[config.mk]
export PLATFORM = asap7
export DESIGN_NAME = scan_tap_ctrl_flat
export DESIGN_NICKNAME = d
export VERILOG_FILES = /design/src/rtl/scan_tap_ctrl_if.sv /design/src/rtl/scan_tap_ctrl.sv /design/src/flat_wrapper.sv
export SDC_FILE = /design/constraint.sdc
export NUM_CORES = 1
export LEC_CHECK = 0
export BUFFER_PORTS_ARGS = -buffer_cell BUFx4_ASAP7_75t_R
export CORE_MARGIN = 0.75
export CORE_UTILIZATION = 47
export CORNER = TC
export DETAILED_ROUTE_END_ITERATION = 12
export PLACE_DENSITY_LB_ADDON = 0.12
export SYNTH_ARGS = -nofsm -noshare
export SYNTH_HDL_FRONTEND = slang
export SYNTH_SLANG_ARGS = --single-unit
[constraint.sdc]
# times in ps, capacitances in fF
create_clock -name i_clk -period 369 [get_ports i_clk]
set_clock_uncertainty 15 [all_clocks]
set_input_delay 36.9 -clock i_clk [delete_from_list [all_inputs] [get_ports i_clk]]
set_output_delay 36.9 -clock i_clk [all_outputs]
set_load 2 [all_outputs]
[src/rtl/scan_tap_ctrl_if.sv]
// Byte/scan interface between the UART receiver, scan_tap_ctrl and the tap pins.
// The slave modport is the controller view; the master modport is the surrounding logic view.
interface scan_tap_ctrl_if #(
  parameter int NUM_TAPS = 4
);
  logic [7:0]          rx_data;
  logic                rx_valid;
  logic                tms;
  logic                rx_ready;
  logic [NUM_TAPS-1:0] tap_sel;
  logic                tck;
  logic                tdi;
  logic                tdo;
  logic [7:0]          tx_data;
  logic                tx_valid;
  logic                busy;

  modport slave (
    input  rx_data, rx_valid, tms, tdo,
    output rx_ready, tap_sel, tck, tdi, tx_data, tx_valid, busy
  );

  modport master (
    output rx_data, rx_valid, tms, tdo,
    input  rx_ready, tap_sel, tck, tdi, tx_data, tx_valid, busy
  );
endinterface

[src/rtl/scan_tap_ctrl.sv]
// Byte-level scan sequencer: decodes SYNC/address messages into a one-hot tap
// select and serialises data bytes LSB first onto TCK/TDI. Optional macro SCAN_READBACK_EN.
module scan_tap_ctrl #(
  parameter int          NUM_TAPS = 4,
  parameter int          TCK_DIV  = 2,
  parameter logic [7:0]  SYNC     = 8'hA5,
  parameter logic [7:0]  DESEL    = 8'h5A
) (
  input  logic          i_clk,
  input  logic          i_rst,
  scan_tap_ctrl_if.slave bus
);

  localparam int DIV_W = $clog2(TCK_DIV) + 1;

  typedef enum logic [2:0] {
    S_IDLE    = 3'd0,
    S_ADDR_HI = 3'd1,
    S_ADDR_LO = 3'd2,
    S_SEL     = 3'd3,
    S_SHIFT   = 3'd4
  } state_t;

  state_t              r_state;
  logic [7:0]          r_hi;
  logic [7:0]          r_shreg;
  logic [DIV_W-1:0]    r_div;
  logic [2:0]          r_bit;
  logic                r_start;
  logic [NUM_TAPS-1:0] r_tap_sel;
  logic                r_tck;
  logic                r_tdi;
  logic                r_rx_ready;
  logic [7:0]          r_tx_data;
  logic                r_tx_valid;
  logic                r_busy;
`ifdef SCAN_READBACK_EN
  logic [7:0]          r_cap;
`else
  logic                w_unused_tdo;
  assign w_unused_tdo = bus.tdo;
`endif

  logic                w_accept;
  logic [15:0]         w_addr;
  logic [NUM_TAPS-1:0] w_onehot;
  logic                w_in_range;
  logic                w_div_end;

  assign w_accept   = bus.rx_valid & r_rx_ready;
  assign w_addr     = {r_hi, bus.rx_data};
  assign w_in_range = |w_onehot;
  assign w_div_end  = (r_div == DIV_W'(TCK_DIV - 1));

  // The full 16-bit address is compared, so any non-zero hi byte selects nothing.
  always_comb begin
    w_onehot = '0;
    for (int i = 0; i < NUM_TAPS; i++) begin
      if (w_addr == 16'(i)) begin
        w_onehot[i] = 1'b1;
      end else begin
        w_onehot[i] = 1'b0;
      end
    end
  end

  // Message decoder and bit-serial shifter.
  always_ff @(posedge i_clk or posedge i_rst) begin
    if (i_rst) begin
      r_state    <= S_IDLE;
      r_hi       <= 8'h00;
      r_shreg    <= 8'h00;
      r_div      <= '0;
      r_bit      <= 3'd0;
      r_start    <= 1'b0;
      r_tap_sel  <= '0;
      r_tck      <= 1'b0;
      r_tdi      <= 1'b1;
      r_rx_ready <= 1'b1;
      r_tx_data  <= 8'h00;
      r_tx_valid <= 1'b0;
      r_busy     <= 1'b0;
`ifdef SCAN_READBACK_EN
      r_cap      <= 8'h00;
`endif
    end else begin
      r_tx_valid <= 1'b0;
      case (r_state)
        S_IDLE: begin
          if (w_accept && !bus.tms && (bus.rx_data == SYNC)) begin
            r_state <= S_ADDR_HI;
          end else begin
            r_state <= S_IDLE;
          end
        end
        S_ADDR_HI: begin
          if (w_accept && bus.tms) begin
            r_state <= S_IDLE;
          end else if (w_accept) begin
            r_hi    <= bus.rx_data;
            r_state <= S_ADDR_LO;
          end else begin
            r_state <= S_ADDR_HI;
          end
        end
        S_ADDR_LO: begin
          if (w_accept && bus.tms) begin
            r_state <= S_IDLE;
          end else if (w_accept) begin
            r_tap_sel <= w_onehot;
            r_state   <= w_in_range ? S_SEL : S_IDLE;
          end else begin
            r_state <= S_ADDR_LO;
          end
        end
        S_SEL: begin
          if (w_accept && bus.tms) begin
            r_shreg    <= bus.rx_data;
            r_start    <= 1'b1;
            r_div      <= '0;
            r_bit      <= 3'd0;
            r_tck      <= 1'b0;
            r_rx_ready <= 1'b0;
            r_busy     <= 1'b1;
            r_state    <= S_SHIFT;
          end else if (w_accept && (bus.rx_data == DESEL)) begin
            r_tap_sel <= '0;
            r_state   <= S_IDLE;
          end else if (w_accept && (bus.rx_data == SYNC)) begin
            r_tap_sel <= '0;
            r_state   <= S_ADDR_HI;
          end else begin
            r_state <= S_SEL;
          end
        end
        S_SHIFT: begin
          // The accepting edge only loads; bit 0 starts one cycle later.
          if (r_start) begin
            r_start <= 1'b0;
            r_tdi   <= r_shreg[0];
            r_div   <= '0;
          end else if (!r_tck && w_div_end) begin
            r_tck <= 1'b1;
            r_div <= '0;
`ifdef SCAN_READBACK_EN
            r_cap <= {bus.tdo, r_cap[7:1]};
`endif
          end else if (r_tck && w_div_end) begin
            r_tck <= 1'b0;
            r_div <= '0;
            r_bit <= r_bit + 3'd1;
            if (r_bit == 3'd7) begin
              r_tdi      <= 1'b1;
              r_rx_ready <= 1'b1;
              r_busy     <= 1'b0;
              r_state    <= S_SEL;
`ifdef SCAN_READBACK_EN
              r_tx_data  <= r_cap;
              r_tx_valid <= 1'b1;
`endif
            end else begin
              r_shreg <= {1'b0, r_shreg[7:1]};
              r_tdi   <= r_shreg[1];
            end
          end else begin
            r_div <= r_div + DIV_W'(1);
          end
        end
        default: begin
          r_state    <= S_IDLE;
          r_tap_sel  <= '0;
          r_tck      <= 1'b0;
          r_tdi      <= 1'b1;
          r_rx_ready <= 1'b1;
          r_busy     <= 1'b0;
        end
      endcase
    end
  end

  assign bus.rx_ready = r_rx_ready;
  assign bus.tap_sel  = r_tap_sel;
  assign bus.tck      = r_tck;
  assign bus.tdi      = r_tdi;
  assign bus.tx_data  = r_tx_data;
  assign bus.tx_valid = r_tx_valid;
  assign bus.busy     = r_busy;

endmodule
[src/flat_wrapper.sv]
// flat-port wrapper written by rule: the top's interface ports become plain ports
module scan_tap_ctrl_flat 
#(
  parameter int          NUM_TAPS = 4,
  parameter int          TCK_DIV  = 2,
  parameter logic [7:0]  SYNC     = 8'hA5,
  parameter logic [7:0]  DESEL    = 8'h5A
)
  (i_clk, i_rst, bus_rx_data, bus_rx_valid, bus_tms, bus_tdo, bus_rx_ready, bus_tap_sel, bus_tck, bus_tdi, bus_tx_data, bus_tx_valid, bus_busy);
  scan_tap_ctrl_if #(.NUM_TAPS(NUM_TAPS)) bus_i ();
  input  logic i_clk;
  input  logic i_rst;
  input wire logic [$bits(bus_i.rx_data)-1:0] bus_rx_data;
  input wire logic [$bits(bus_i.rx_valid)-1:0] bus_rx_valid;
  input wire logic [$bits(bus_i.tms)-1:0] bus_tms;
  input wire logic [$bits(bus_i.tdo)-1:0] bus_tdo;
  output wire logic [$bits(bus_i.rx_ready)-1:0] bus_rx_ready;
  output wire logic [$bits(bus_i.tap_sel)-1:0] bus_tap_sel;
  output wire logic [$bits(bus_i.tck)-1:0] bus_tck;
  output wire logic [$bits(bus_i.tdi)-1:0] bus_tdi;
  output wire logic [$bits(bus_i.tx_data)-1:0] bus_tx_data;
  output wire logic [$bits(bus_i.tx_valid)-1:0] bus_tx_valid;
  output wire logic [$bits(bus_i.busy)-1:0] bus_busy;
  assign bus_i.rx_data = bus_rx_data;
  assign bus_i.rx_valid = bus_rx_valid;
  assign bus_i.tms = bus_tms;
  assign bus_i.tdo = bus_tdo;
  assign bus_rx_ready = bus_i.rx_ready;
  assign bus_tap_sel = bus_i.tap_sel;
  assign bus_tck = bus_i.tck;
  assign bus_tdi = bus_i.tdi;
  assign bus_tx_data = bus_i.tx_data;
  assign bus_tx_valid = bus_i.tx_valid;
  assign bus_busy = bus_i.busy;
  scan_tap_ctrl #(.NUM_TAPS(NUM_TAPS), .TCK_DIV(TCK_DIV), .SYNC(SYNC), .DESEL(DESEL)) u_core (.i_clk(i_clk), .i_rst(i_rst), .bus(bus_i));
endmodule
==> results by group, run 1 <==
Status
  • Result of the run: finished clean

Yosys
  • Mean instance size in the synthesized netlist: 0.1369 µm²
  • Share of synthesized registers carrying an async set or reset: 100.0%
  • Leading register cell type out of synthesis: DFFASRHQNx1_ASAP7_75t_R
  • Synth warnings: 1
  • Top area cells in the synthesized netlist: DFFASRHQNx1_ASAP7_75t_R, OA21x2_ASAP7_75t_R, INVx1_ASAP7_75t_R
  • Count of state elements after synthesis: 33
  • Post-synthesis instance area: 28.62 µm²
  • Largest area contributor in the synthesized netlist: DFFASRHQNx1_ASAP7_75t_R
  • Gate Count Post-Synth: 209
  • Unique cell type count in the Yosys netlist: 35
  • Proportion of synthesized chip area in sequential cells: 43.71%
  • Share of Yosys cell area claimed by the top area cell type: 43.71%

Drt
  • Total via count after detailed routing: 2077
  • DRC violation count after routing: 0
  • Wire per inst: 1.532 µm
  • Residual antenna-violating net count after detailed routing: 0
  • Initial detailed-routing violation count: 44
  • Number of iterations in the first detailed-routing pass: 3
  • Total wirelength of the detailed-routed design: 501 µm
  • Number of vias per cell after detailed routing: 6.352

Final layout
  • Multi-input gate area in the final layout: 13.36 µm²
  • Area of all sequential standard cells: 12.51 µm²
  • Area added between synthesis and finish: 19.20%
  • Fraction of final layout cells with drive strength greater than 1: 34.32%
  • Number of cells in the finished layout apart from fillers: 327
  • Layout Nets: 283
  • Final Cell Area: 34.12 µm²
  • Layout filler cell count: 348
  • Antenna Cells: 0

Floorplanning
  • Overall die area: 86.55 µm²
  • # IOs: 30
  • Initial Util: 48.69%
  • Placement row count: 28
  • Placeable core region: 58.79 µm²
  • Die outline height: 9.303 µm
  • Die Wd: 9.303 µm

Timing
  • Setup repair after global routing missed its margin: no
  • Final setup violation count: 0
  • Minimum hold slack: 6.637 ps
  • Crit share post-route: 83.34%
  • Summed negative setup slack over all endpoints: 0 ps
  • Maximum frequency from static timing analysis: 3252 MHz
  • Slew Limit Fails: 0
  • Slew @ Worst Pin: 139.6 ps
  • Clock period minus final worst setup slack: 307.5 ps
  • Hold Violations, Final: 0
  • Rel. slew slack: 56.38%

CTS
  • CTS H-tree lvls: 2
  • CTS tree: built
  • Number of clock buffers inserted by TritonCTS: 5
  • Clk buf depth: 2
  • Clock transition at path regs: 33 ps
  • Clock root cell: BUFx2_ASAP7_75t_R
  • TritonCTS sink count: 33
  • Post-CTS repair timing setup buffer count: 0
  • Insertion delay to the later sink of the worst-skew pair: 52 ps
  • Number of hold-repair buffers added at the cts stage: 4
  • Count of cells resized by post-cts repair: 0

Hold path
  • Min-Delay Path Class: in -> async

Critical path
  • Series of cell instances along the critical path: NAND2x1 > OR2x2 > OR3x2 > NAND2x2 > OA21x2
  • Worst-path fanout max: 16
  • Crit path max-delay cell type: DFFASRHQNx1_ASAP7_75t_R
  • Worst setup path class: reg -> reg
  • Critical path capture point type: flip-flop
  • Type of origin of the critical path: flip-flop
  • Slowest stage delay, CP: 84 ps
  • Data arrival time of the critical path: 328 ps
  • Critical path required time: 390 ps

GRT
  • Wire length of the first global-routing pass: 840 µm
  • Grt total ovfl: 0
  • Pin count of the biggest net entering global routing: 34
  • GRT Overall Usage: 7.501%
  • Via count of the first global-routing pass: 1898

Placed design
  • Number of placed cells counting well taps: 311
  • Count of input and output buffers: 19
  • Area post-placement: 32.85 µm²
  • Final HPWL from detailed placement: 364.3 µm
  • Routability-driven placement congestion ratio: 0.5372

Job
  • Max-cap viol count: 0

Power and ir drop
  • Power density relative to cell area: 9691 mW/mm²
  • Maximum vdd ir drop: 2.058 mV
  • Sum of internal, switching and leakage power: 330.6 µW
  • Standby leakage power: 0.02569 µW
[worst paths after layout]
| path | startpoint | endpoint | slack (ps) | cells past startpoint |
|---|---|---|---|---|
| worst max-delay path | u_core.r_state[1] | u_core.r_shreg[3] | 61 | 5 |
| worst min-delay path | i_rst | u_core.r_hi[4] | 7 | 3 |
| worst max register to register | u_core.r_state[1] | u_core.r_shreg[3] | 61 | 5 |
| worst min register to register | u_core.r_div[1] | u_core.r_div[1] | 40 | 1 |
| max in group asynchronous | i_rst | u_core.bus.tdi | 272 | 3 |
| min in group i_clk | bus_rx_data[3] | u_core.r_hi[3] | 16 | 3 |
[final cells by class]
type | instances | area share, %
tie | 42 | 5.385
clock inverter | 1 | 0.2137
inverter | 30 | 4.103
sequential | 33 | 36.67
multi-input combinational | 129 | 39.15
tap | 56 | 4.786
clock buffer | 7 | 1.795
timing repair buffer | 29 | 7.906
[flip-flops by register name, summed over array words and instances (netlist names)]
name / flops
u_core.r_start: 1
u_core.bus.tap_sel: 4
u_core.bus.tdi: 1
u_core.bus.busy: 1
u_core.r_bit: 3
u_core.r_shreg: 8
u_core.bus.rx_ready: 1
u_core.bus.tck: 1
u_core.r_div: 2
u_core.r_state: 3
u_core.r_hi: 8
[layout by cell type, fill, tap and decap left out, drive strengths merged, types with 9 or more instances in the layout]
master and n:
OA21 27, TIELO 9, INV 31, NAND2 15
AND4 9, BUF 36, AO21 13, AND2 9
DFFASRHQN 33, TIEHI 33
[stage by stage]
stage | setup WS (ps) | util (%)
after global routing | 52.72 | 58.04
final | 61.48 | 58.04
after detailed placement | 71.26 | 55.88
after CTS | 64.06 | 57.54
after floorplan | 96.38 | -
after global placement | 72.41 | 55.88
[worst max-delay path: cells and delay by family, from the launching register on]
family	cells	cell delay [ps]
AO/OA/AOI/OAI	1	29
flip-flops	1	84
AND/OR/NAND/NOR	4	158
[report_power, final]
part           switching (µW)  internal, µW  leakage (µW)
Clock                    36.7          26.5      0.000725
Combinational            60.8          60.5        0.0194
Sequential               20.5           126       0.00555
Total                     118           213        0.0257
[synth_stat cells (2+ instances only)]
cell type                instances
BUFx6f_ASAP7_75t_R               2
AND4x1_ASAP7_75t_R               7
NAND2x1_ASAP7_75t_R             13
AND3x1_ASAP7_75t_R               7
AO221x1_ASAP7_75t_R              3
AO221x2_ASAP7_75t_R              5
AO21x1_ASAP7_75t_R              13
AND2x2_ASAP7_75t_R               9
INVx1_ASAP7_75t_R               27
INVx2_ASAP7_75t_R                2
BUFx2_ASAP7_75t_R               11
NOR2x1_ASAP7_75t_R               6
AND5x1_ASAP7_75t_R               2
OR4x1_ASAP7_75t_R                5
DFFASRHQNx1_ASAP7_75t_R         33
BUFx3_ASAP7_75t_R                2
OR2x2_ASAP7_75t_R                3
OR3x1_ASAP7_75t_R                7
NAND2x2_ASAP7_75t_R              2
AOI21x1_ASAP7_75t_R              3
AND4x2_ASAP7_75t_R               2
OAI21x1_ASAP7_75t_R              6
OA21x2_ASAP7_75t_R              27
[logic make-up after synthesis]
family / count (synthesis) / share of synthesized area (%)
simple gates: 67 / 22.47
compound gates: 61 / 23.64
buf+inv: 45 / 9.322
flops: 33 / 43.71
other cells: 2 / 0.3057
xor+xnor: 1 / 0.5604
[routing by layer]
| layer | vias to the layer above | wire [µm] | global-route usage, % |
|---|---|---|---|
| M6 | 0 | 0 | 0 |
| M5 | 0 | 13 | 2.211 |
| M1 | 796 | - | - |
| M4 | 19 | 37 | 2.487 |
| M3 | 89 | 235 | 14.26 |
| M7 | - | 0 | 0 |
| M2 | 1173 | 215 | 17.73 |
No activity file was read; power rests on OpenSTA's default activity.
==> inputs of run 2 (changes only) <==
--- a/config.mk
+++ b/config.mk
@@ -5,6 +5,7 @@
 export SDC_FILE = /design/constraint.sdc
 export NUM_CORES = 1
 export LEC_CHECK = 0
+export ABC_AREA = 1
 export BUFFER_PORTS_ARGS = -buffer_cell BUFx4_ASAP7_75t_R
 export CORE_MARGIN = 0.75
 export CORE_UTILIZATION = 47
==> constraint.sdc (replaced) <==
# times in ps, capacitances in fF
create_clock -name i_clk -period 270 [get_ports i_clk]
set_clock_uncertainty 15 [all_clocks]
set_input_delay 27 -clock i_clk [delete_from_list [all_inputs] [get_ports i_clk]]
set_output_delay 27 -clock i_clk [all_outputs]
set_load 2 [all_outputs]
==> run 2 against run 1 <==
The flow now finishes with violations (negative setup slack). Clock-buffer cell count stayed put. Total power is 24% lower. Utilization rose by 1.6 points. Clock power up 68%. Combinational power fell by 59%. Final area up 31%. Via count rose by 18%. Wire length up 16%. Critical endpoint is now u_core.r_shreg[6].
==> results by group, run 2 <==
Timing
  • Crit share post-route: 100.2%
  • Final setup violation count: 2
  • Min setup slack post-route: -0.6100 ps
  • Hold Violations, Final: 0
  • Setup repair after global routing missed its margin: yes
  • Rel. slew slack: 73.38%
  • Slew Limit Fails: 0
  • Clock period minus final worst setup slack: 270.6 ps
  • Maximum frequency from static timing analysis: 3695 MHz
  • Slew @ Worst Pin: 85.19 ps

CTS
  • Clock transition at path regs: 35 ps
  • Clock root cell: BUFx2_ASAP7_75t_R
  • Clk buf depth: 2
  • CTS H-tree lvls: 2
  • Number of clock buffers inserted by TritonCTS: 5
  • Insertion delay to the later sink of the worst-skew pair: 53 ps
  • CTS tree: built
  • TritonCTS sink count: 33

Drt
  • Number of iterations in the first detailed-routing pass: 2
  • M3 WL: 293 µm
  • Total via count after detailed routing: 2446
  • Uppermost layer routed: M5
  • Total wirelength of the detailed-routed design: 581 µm
  • M2 WL: 234 µm
  • Residual antenna-violating net count after detailed routing: 0
  • DRC violation count after routing: 0
  • Detail Route M4 WL: 40 µm
  • Initial detailed-routing violation count: 34
  • Wire per inst: 1.330 µm
  • Number of vias per cell after detailed routing: 5.597

Critical path
  • Type of origin of the critical path: flip-flop
  • Crit path max-delay family: simple AND/OR/NAND/NOR gates
  • Flop-to-flop setup slack: -0.6 ps
  • Critical path required time: 292 ps
  • Slowest stage delay, CP: 77 ps
  • Series of cell instances along the critical path: BUFx3 > AND2x4 > NAND2x2 > NAND2x2 > NAND2x2 > BUFx6f > NOR3x1 > NOR2x2
  • Critical path capture point type: flip-flop
  • Data arrival time of the critical path: 292 ps
  • Most prevalent standard cell on the critical path: NAND2x2_ASAP7_75t_R
  • Worst setup path class: reg -> reg
  • Worst-path fanout max: 4
  • Crit path max-delay cell type: DFFASRHQNx1_ASAP7_75t_R
  • Crit path buf inv count: 2

Floorplanning
  • Die Wd: 10.20 µm
  • Placement row count: 32
  • Placeable core region: 75.12 µm²
  • # IOs: 30
  • Initial Util: 47.36%
  • Die outline height: 10.20 µm
  • Overall die area: 104.0 µm²

GRT
  • Wire length of the first global-routing pass: 1004 µm
  • Pin count of the biggest net entering global routing: 27
  • Grt total ovfl: 0
  • GRT Overall Usage: 7.630%
  • Via count of the first global-routing pass: 2304

Placed design
  • Routability-driven placement congestion ratio: 0.5439
  • Count of input and output buffers: 19
  • Final HPWL from detailed placement: 455.1 µm
  • Number of placed cells counting well taps: 416
  • Post-Place Worst Slack: 0.8184 ps

Yosys
  • Top post-synthesis cells by count: NAND2x1_ASAP7_75t_R, INVx1_ASAP7_75t_R, DFFASRHQNx1_ASAP7_75t_R
  • Share of synthesized registers carrying an async set or reset: 100.0%
  • Top area cells in the synthesized netlist: DFFASRHQNx1_ASAP7_75t_R, NAND2x1_ASAP7_75t_R, NOR2x1_ASAP7_75t_R
  • Gate Count Post-Synth: 283
  • Mean instance size in the synthesized netlist: 0.1257 µm²
  • Synth warnings: 1
  • Unique cell type count in the Yosys netlist: 26
  • Proportion of synthesized chip area in sequential cells: 35.16%
  • Post-synthesis instance area: 35.58 µm²
  • Share of Yosys cell area claimed by the top area cell type: 35.16%
  • Largest area contributor in the synthesized netlist: DFFASRHQNx1_ASAP7_75t_R
  • Count of state elements after synthesis: 33
  • Most common cell in the synthesized netlist: NAND2x1_ASAP7_75t_R
  • Leading register cell type out of synthesis: DFFASRHQNx1_ASAP7_75t_R

Final layout
  • Area added between synthesis and finish: 25.90%
  • Commonest cells after routing, fill and taps aside: NAND2x1_ASAP7_75t_R, INVx1_ASAP7_75t_R, DFFASRHQNx1_ASAP7_75t_R, TIEHIx1_ASAP7_75t_R, NOR2x1_ASAP7_75t_R
  • Antenna Cells: 0
  • Layout Nets: 385
  • Layout filler cell count: 442
  • Fraction of final layout cells with drive strength greater than 1: 28.69%
  • Most frequent standard cell in the layout excluding fill and tap cells: NAND2x1_ASAP7_75t_R
  • Number of cells in the finished layout apart from fillers: 437

Power and ir drop
  • Standby leakage power: 0.03979 µW
  • Maximum vdd ir drop: 2.165 mV
  • Power density relative to cell area: 5620 mW/mm²

Status
  • Failing checks: negative setup slack
  • Result of the run: finished with violations

Job
  • Max-cap viol count: 0

Hold path
  • Min-Delay Path Class: in -> reg
run 2: cell types whose count changed in the layout (fill, tap and decap cells not counted), moves of 10 or more:
cell and delta:
AOI21x1_ASAP7_75t_R +17, NOR2x1_ASAP7_75t_R +25, OA21x2_ASAP7_75t_R -16, NOR2x2_ASAP7_75t_R +10, NAND2x1_ASAP7_75t_R +39, NOR3x1_ASAP7_75t_R +12
BUFx3_ASAP7_75t_R +23, INVx1_ASAP7_75t_R +13
run 2: cells by family after synthesis:
family,share of synthesized area [%]
and+or+nand+nor,37.46
AOI/OAI and AO/OA,17.83
other,0.2459
DFF,35.16
buffers and inverters,9.303
run 2: worst register-to-register path, delay by kind of cell, from the launching register on:
family	cells	stage delay (ps)
AND/OR/NAND/NOR	6	105
flip-flops	1	77
buffers and inverters	2	58
run 2: per-layer routing:
metal  track usage, %  vias up
M1                  -     1002
M2              17.34     1347
M3              15.81       81
M4              2.085       16
M5              1.880        0
M6                  0        0
M7                  0        -
run 2: path summary, 6_finish.rpt:
kind                                         from                 to  cells past startpoint
worst max-delay path            u_core.r_state[2]  u_core.r_shreg[6]                      8
worst min-delay path               bus_rx_data[7]     u_core.r_hi[7]                      3
worst max register to register  u_core.r_state[2]  u_core.r_shreg[6]                      8
worst min register to register    u_core.bus.busy    u_core.bus.busy                      1
max in group asynchronous                   i_rst     u_core.r_hi[2]                      5
min in group asynchronous                   i_rst    u_core.r_div[0]                      4
run 2: area by class of cell:
cell class	instances	area (µm²)	area share, %
clock buffer	7	0.7727	1.725
clock inverter	1	0.08748	0.1953
inverter	44	2.027	4.525
multi-input combinational	188	20.11	44.89
sequential	33	12.51	27.93
tap	64	1.866	4.167
tie	42	1.837	4.102
timing repair buffer	58	5.584	12.47
run 2: where the power goes:
group | total (µW) | internal (µW) | switching, µW | leakage [µW]
sequential | 96.5 | 96.0 | 0.503 | 0.00549
combinational | 49.5 | 17.1 | 32.4 | 0.0332
clock | 106 | 51.6 | 54.1 | 0.00106
total | 252 | 165 | 87.0 | 0.0398
run 2: timing repair:
action | 4_1_cts | 5_1_grt
hold endpoints to repair | 13 | 0
setup buffers | 2 | 3
setup endpoints to repair | 12 | 16
gates resized for setup | 1 | 3
hold buffers | 8 | 0
pin swaps | 4 | 3
gates cloned | 0 | 0
run 2: per-stage QoR:
step	hold slack (ps)	cell area [µm²]	utilization [%]	TNS, ps	power [µW]
final	4.567	44.79	59.63	-0.9277	251.7
after global routing	0.2369	44.79	59.63	-98.16	260.5
after CTS	2.222	44.21	58.85	-7.886	252.4
after detailed placement	37.19	42.53	56.62	0	146.8
after global placement	37.58	42.53	56.62	0	146.7
after floorplan	22.67	37.40	-	-148.8	137.1
==> inputs of run 3 (changes only) <==
==> constraint.sdc (replaced) <==
# times in ps, capacitances in fF
create_clock -name i_clk -period 300 [get_ports i_clk]
set_clock_uncertainty 15 [all_clocks]
set_input_delay 30 -clock i_clk [delete_from_list [all_inputs] [get_ports i_clk]]
set_output_delay 30 -clock i_clk [all_outputs]
set_load 2 [all_outputs]
==> run 3 against run 2 <==
The run now ends clean. Utilization down 3.3 points. Critical endpoint unchanged. Sequential power down 9.9%. Combinational power down 12%. Largest power group is now sequential cells. Clock power down 27%.
==> results by group, run 3 (synthesis results as in run 2) <==
Timing
  • Crit share post-route: 96.16%
  • Setup repair after global routing missed its margin: no
  • Rel. slew slack: 73.29%
  • Final setup violation count: 0
  • Hold Violations, Final: 0
  • Slew Limit Fails: 0
  • Maximum frequency from static timing analysis: 3467 MHz
  • Slew @ Worst Pin: 85.47 ps
  • Clock period minus final worst setup slack: 288.5 ps
  • Summed negative setup slack over all endpoints: 0 ps

Placed design
  • Routability-driven placement congestion ratio: 0.5347
  • Count of input and output buffers: 19
  • Final HPWL from detailed placement: 433.5 µm

Power and ir drop
  • Combinational group share of total power: 21.0%
  • Sw frac: 35.57%
  • Power Internal: 134.2 µW
  • Clock power frac: 37.3%
  • Standby leakage power: 0.03449 µW
  • Power density relative to cell area: 4923 mW/mm²
  • Part of the power in registers: 41.7%
  • Psw: 74.11 µW
  • Maximum vdd ir drop: 1.912 mV

CTS
  • Clk buf depth: 2
  • Clock transition at path regs: 32 ps
  • CTS tree: built
  • CTS H-tree lvls: 2
  • Insertion delay to the later sink of the worst-skew pair: 52 ps
  • TritonCTS sink count: 33
  • Number of clock buffers inserted by TritonCTS: 5
  • Clock root cell: BUFx2_ASAP7_75t_R

Drt
  • Initial detailed-routing violation count: 25
  • Residual antenna-violating net count after detailed routing: 0
  • Total via count after detailed routing: 2335
  • Total wirelength of the detailed-routed design: 561 µm
  • Number of iterations in the first detailed-routing pass: 2
  • Number of vias per cell after detailed routing: 5.586
  • DRC violation count after routing: 0
  • Wire per inst: 1.342 µm

Floorplanning
  • Placement row count: 32
  • Placeable core region: 75.12 µm²
  • # IOs: 30
  • Initial Util: 47.36%
  • Overall die area: 104.0 µm²
  • Die Wd: 10.20 µm
  • Die outline height: 10.20 µm

Critical path
  • Worst setup path class: reg -> reg
  • Critical path required time: 320 ps
  • Critical path capture point type: flip-flop
  • Worst-path fanout max: 9
  • Data arrival time of the critical path: 309 ps
  • Type of origin of the critical path: flip-flop
  • Flop-to-flop setup slack: 12 ps

Final layout
  • Fraction of final layout cells with drive strength greater than 1: 23.45%
  • Utilization after layout: 56.35%
  • Area added between synthesis and finish: 18.98%
  • Layout filler cell count: 437
  • Multi-input gate area in the final layout: 19.67 µm²
  • Most frequent standard cell in the layout excluding fill and tap cells: NAND2x1_ASAP7_75t_R
  • Area of all sequential standard cells: 12.51 µm²
  • Commonest cells after routing, fill and taps aside: NAND2x1_ASAP7_75t_R, INVx1_ASAP7_75t_R, DFFASRHQNx1_ASAP7_75t_R, TIEHIx1_ASAP7_75t_R, NOR2x1_ASAP7_75t_R
  • Layout Nets: 366
  • Antenna Cells: 0

Hold path
  • Min-Delay Path Class: in -> reg

Status
  • Result of the run: finished clean

GRT
  • Via count of the first global-routing pass: 2136
  • Grt total ovfl: 0
  • GRT Overall Usage: 7.254%
  • Pin count of the biggest net entering global routing: 27
  • Wire length of the first global-routing pass: 945 µm

Job
  • Max-cap viol count: 0
## run 3: changes by cell type in the layout (fill, tap and decap cells not counted), moves of 2 or more
cell | previous run | this run
NAND2x2_ASAP7_75t_R | 7 | 5
BUFx6f_ASAP7_75t_R | 6 | 3
NAND2x1_ASAP7_75t_R | 52 | 54
BUFx10_ASAP7_75t_R | 2 | 0
NOR3x2_ASAP7_75t_R | 2 | 0
BUFx3_ASAP7_75t_R | 25 | 9
NOR3x1_ASAP7_75t_R | 12 | 14
## run 3: area by class of cell
| class | instances | area share (%) |
|---|---|---|
| well taps | 64 | 4.409 |
| repair buffers | 39 | 8.853 |
| multi-input cells | 188 | 46.47 |
| inverters | 44 | 4.754 |
| flip-flops and latches | 33 | 29.56 |
| tie cells | 42 | 4.340 |
| clock inverters | 1 | 0.1722 |
| clock buffers | 7 | 1.447 |
## run 3: power by group through the flow
stage	logic, µW	registers [µW]	clock network (µW)
floorplan	32.3	91.1	0
CTS	43.8	86.9	79.4
detailed placement	42.1	90.1	0
global route	46.5	86.9	83.0
global placement	42.0	90.0	0
finish	43.7	86.9	77.8
## run 3: worst paths after layout
kind / startpoint / endpoint / cells after the start
hold / removal: bus_rx_data[7] / u_core.r_hi[7] / 3
setup / recovery: u_core.r_state[0] / u_core.r_shreg[6] / 9
setup reg to reg: u_core.r_state[0] / u_core.r_shreg[6] / 9
min in group asynchronous: i_rst / u_core.r_div[0] / 4
max in group asynchronous: i_rst / u_core.r_hi[1] / 5
hold reg to reg: u_core.bus.busy / u_core.bus.busy / 1
## run 3: metal layers
layer  global-route usage (%)  part of all wire [%]  wire, µm  vias to the layer above
M7                          0                     0         0                        -
M6                          0                     0         0                        0
M5                      1.880                   2.1        12                        0
M4                      2.165                   5.2        29                       17
M3                      14.76                    50       278                       54
M2                      16.56                    43       240                     1298
M1                          -                     -         -                      966
## run 3: per-stage QoR
| step | total power, µW | hold WS, ps | instance area [µm²] | worst slack (ps) | instances |
|---|---|---|---|---|---|
| after global routing | 216.4 | 4.870 | 42.33 | 0.6771 | 418 |
| after detailed placement | 132.2 | 40.06 | 40.97 | 14.61 | 401 |
| after CTS | 210.1 | 6.373 | 42.24 | 10.38 | 417 |
| after floorplan | 123.4 | 25.67 | 37.32 | 8.467 | 323 |
| after global placement | 132.0 | 39.84 | 40.97 | 14.71 | 401 |
| final | 208.4 | 9.086 | 42.33 | 11.53 | 418 |
## run 3: worst max-delay path, cell delays in order, from the launching register on
cell,delay [ps]
DFFASRHQNx1_ASAP7_75t_R,71
BUFx6f_ASAP7_75t_R,28
NOR2x2_ASAP7_75t_R,16
AND2x4_ASAP7_75t_R,26
NAND2x2_ASAP7_75t_R,12
NAND2x2_ASAP7_75t_R,16
NAND2x2_ASAP7_75t_R,24
INVx3_ASAP7_75t_R,30
AOI21x1_ASAP7_75t_R,19
NOR2x2_ASAP7_75t_R,12
## run 3: repair_timing
action | CTS | global route
setup endpoints to repair | 0 | 2
setup buffers | 0 | 1
hold buffers | 8 | 0
resized for setup | 0 | 0
endpoints found under the hold margin | 13 | 0
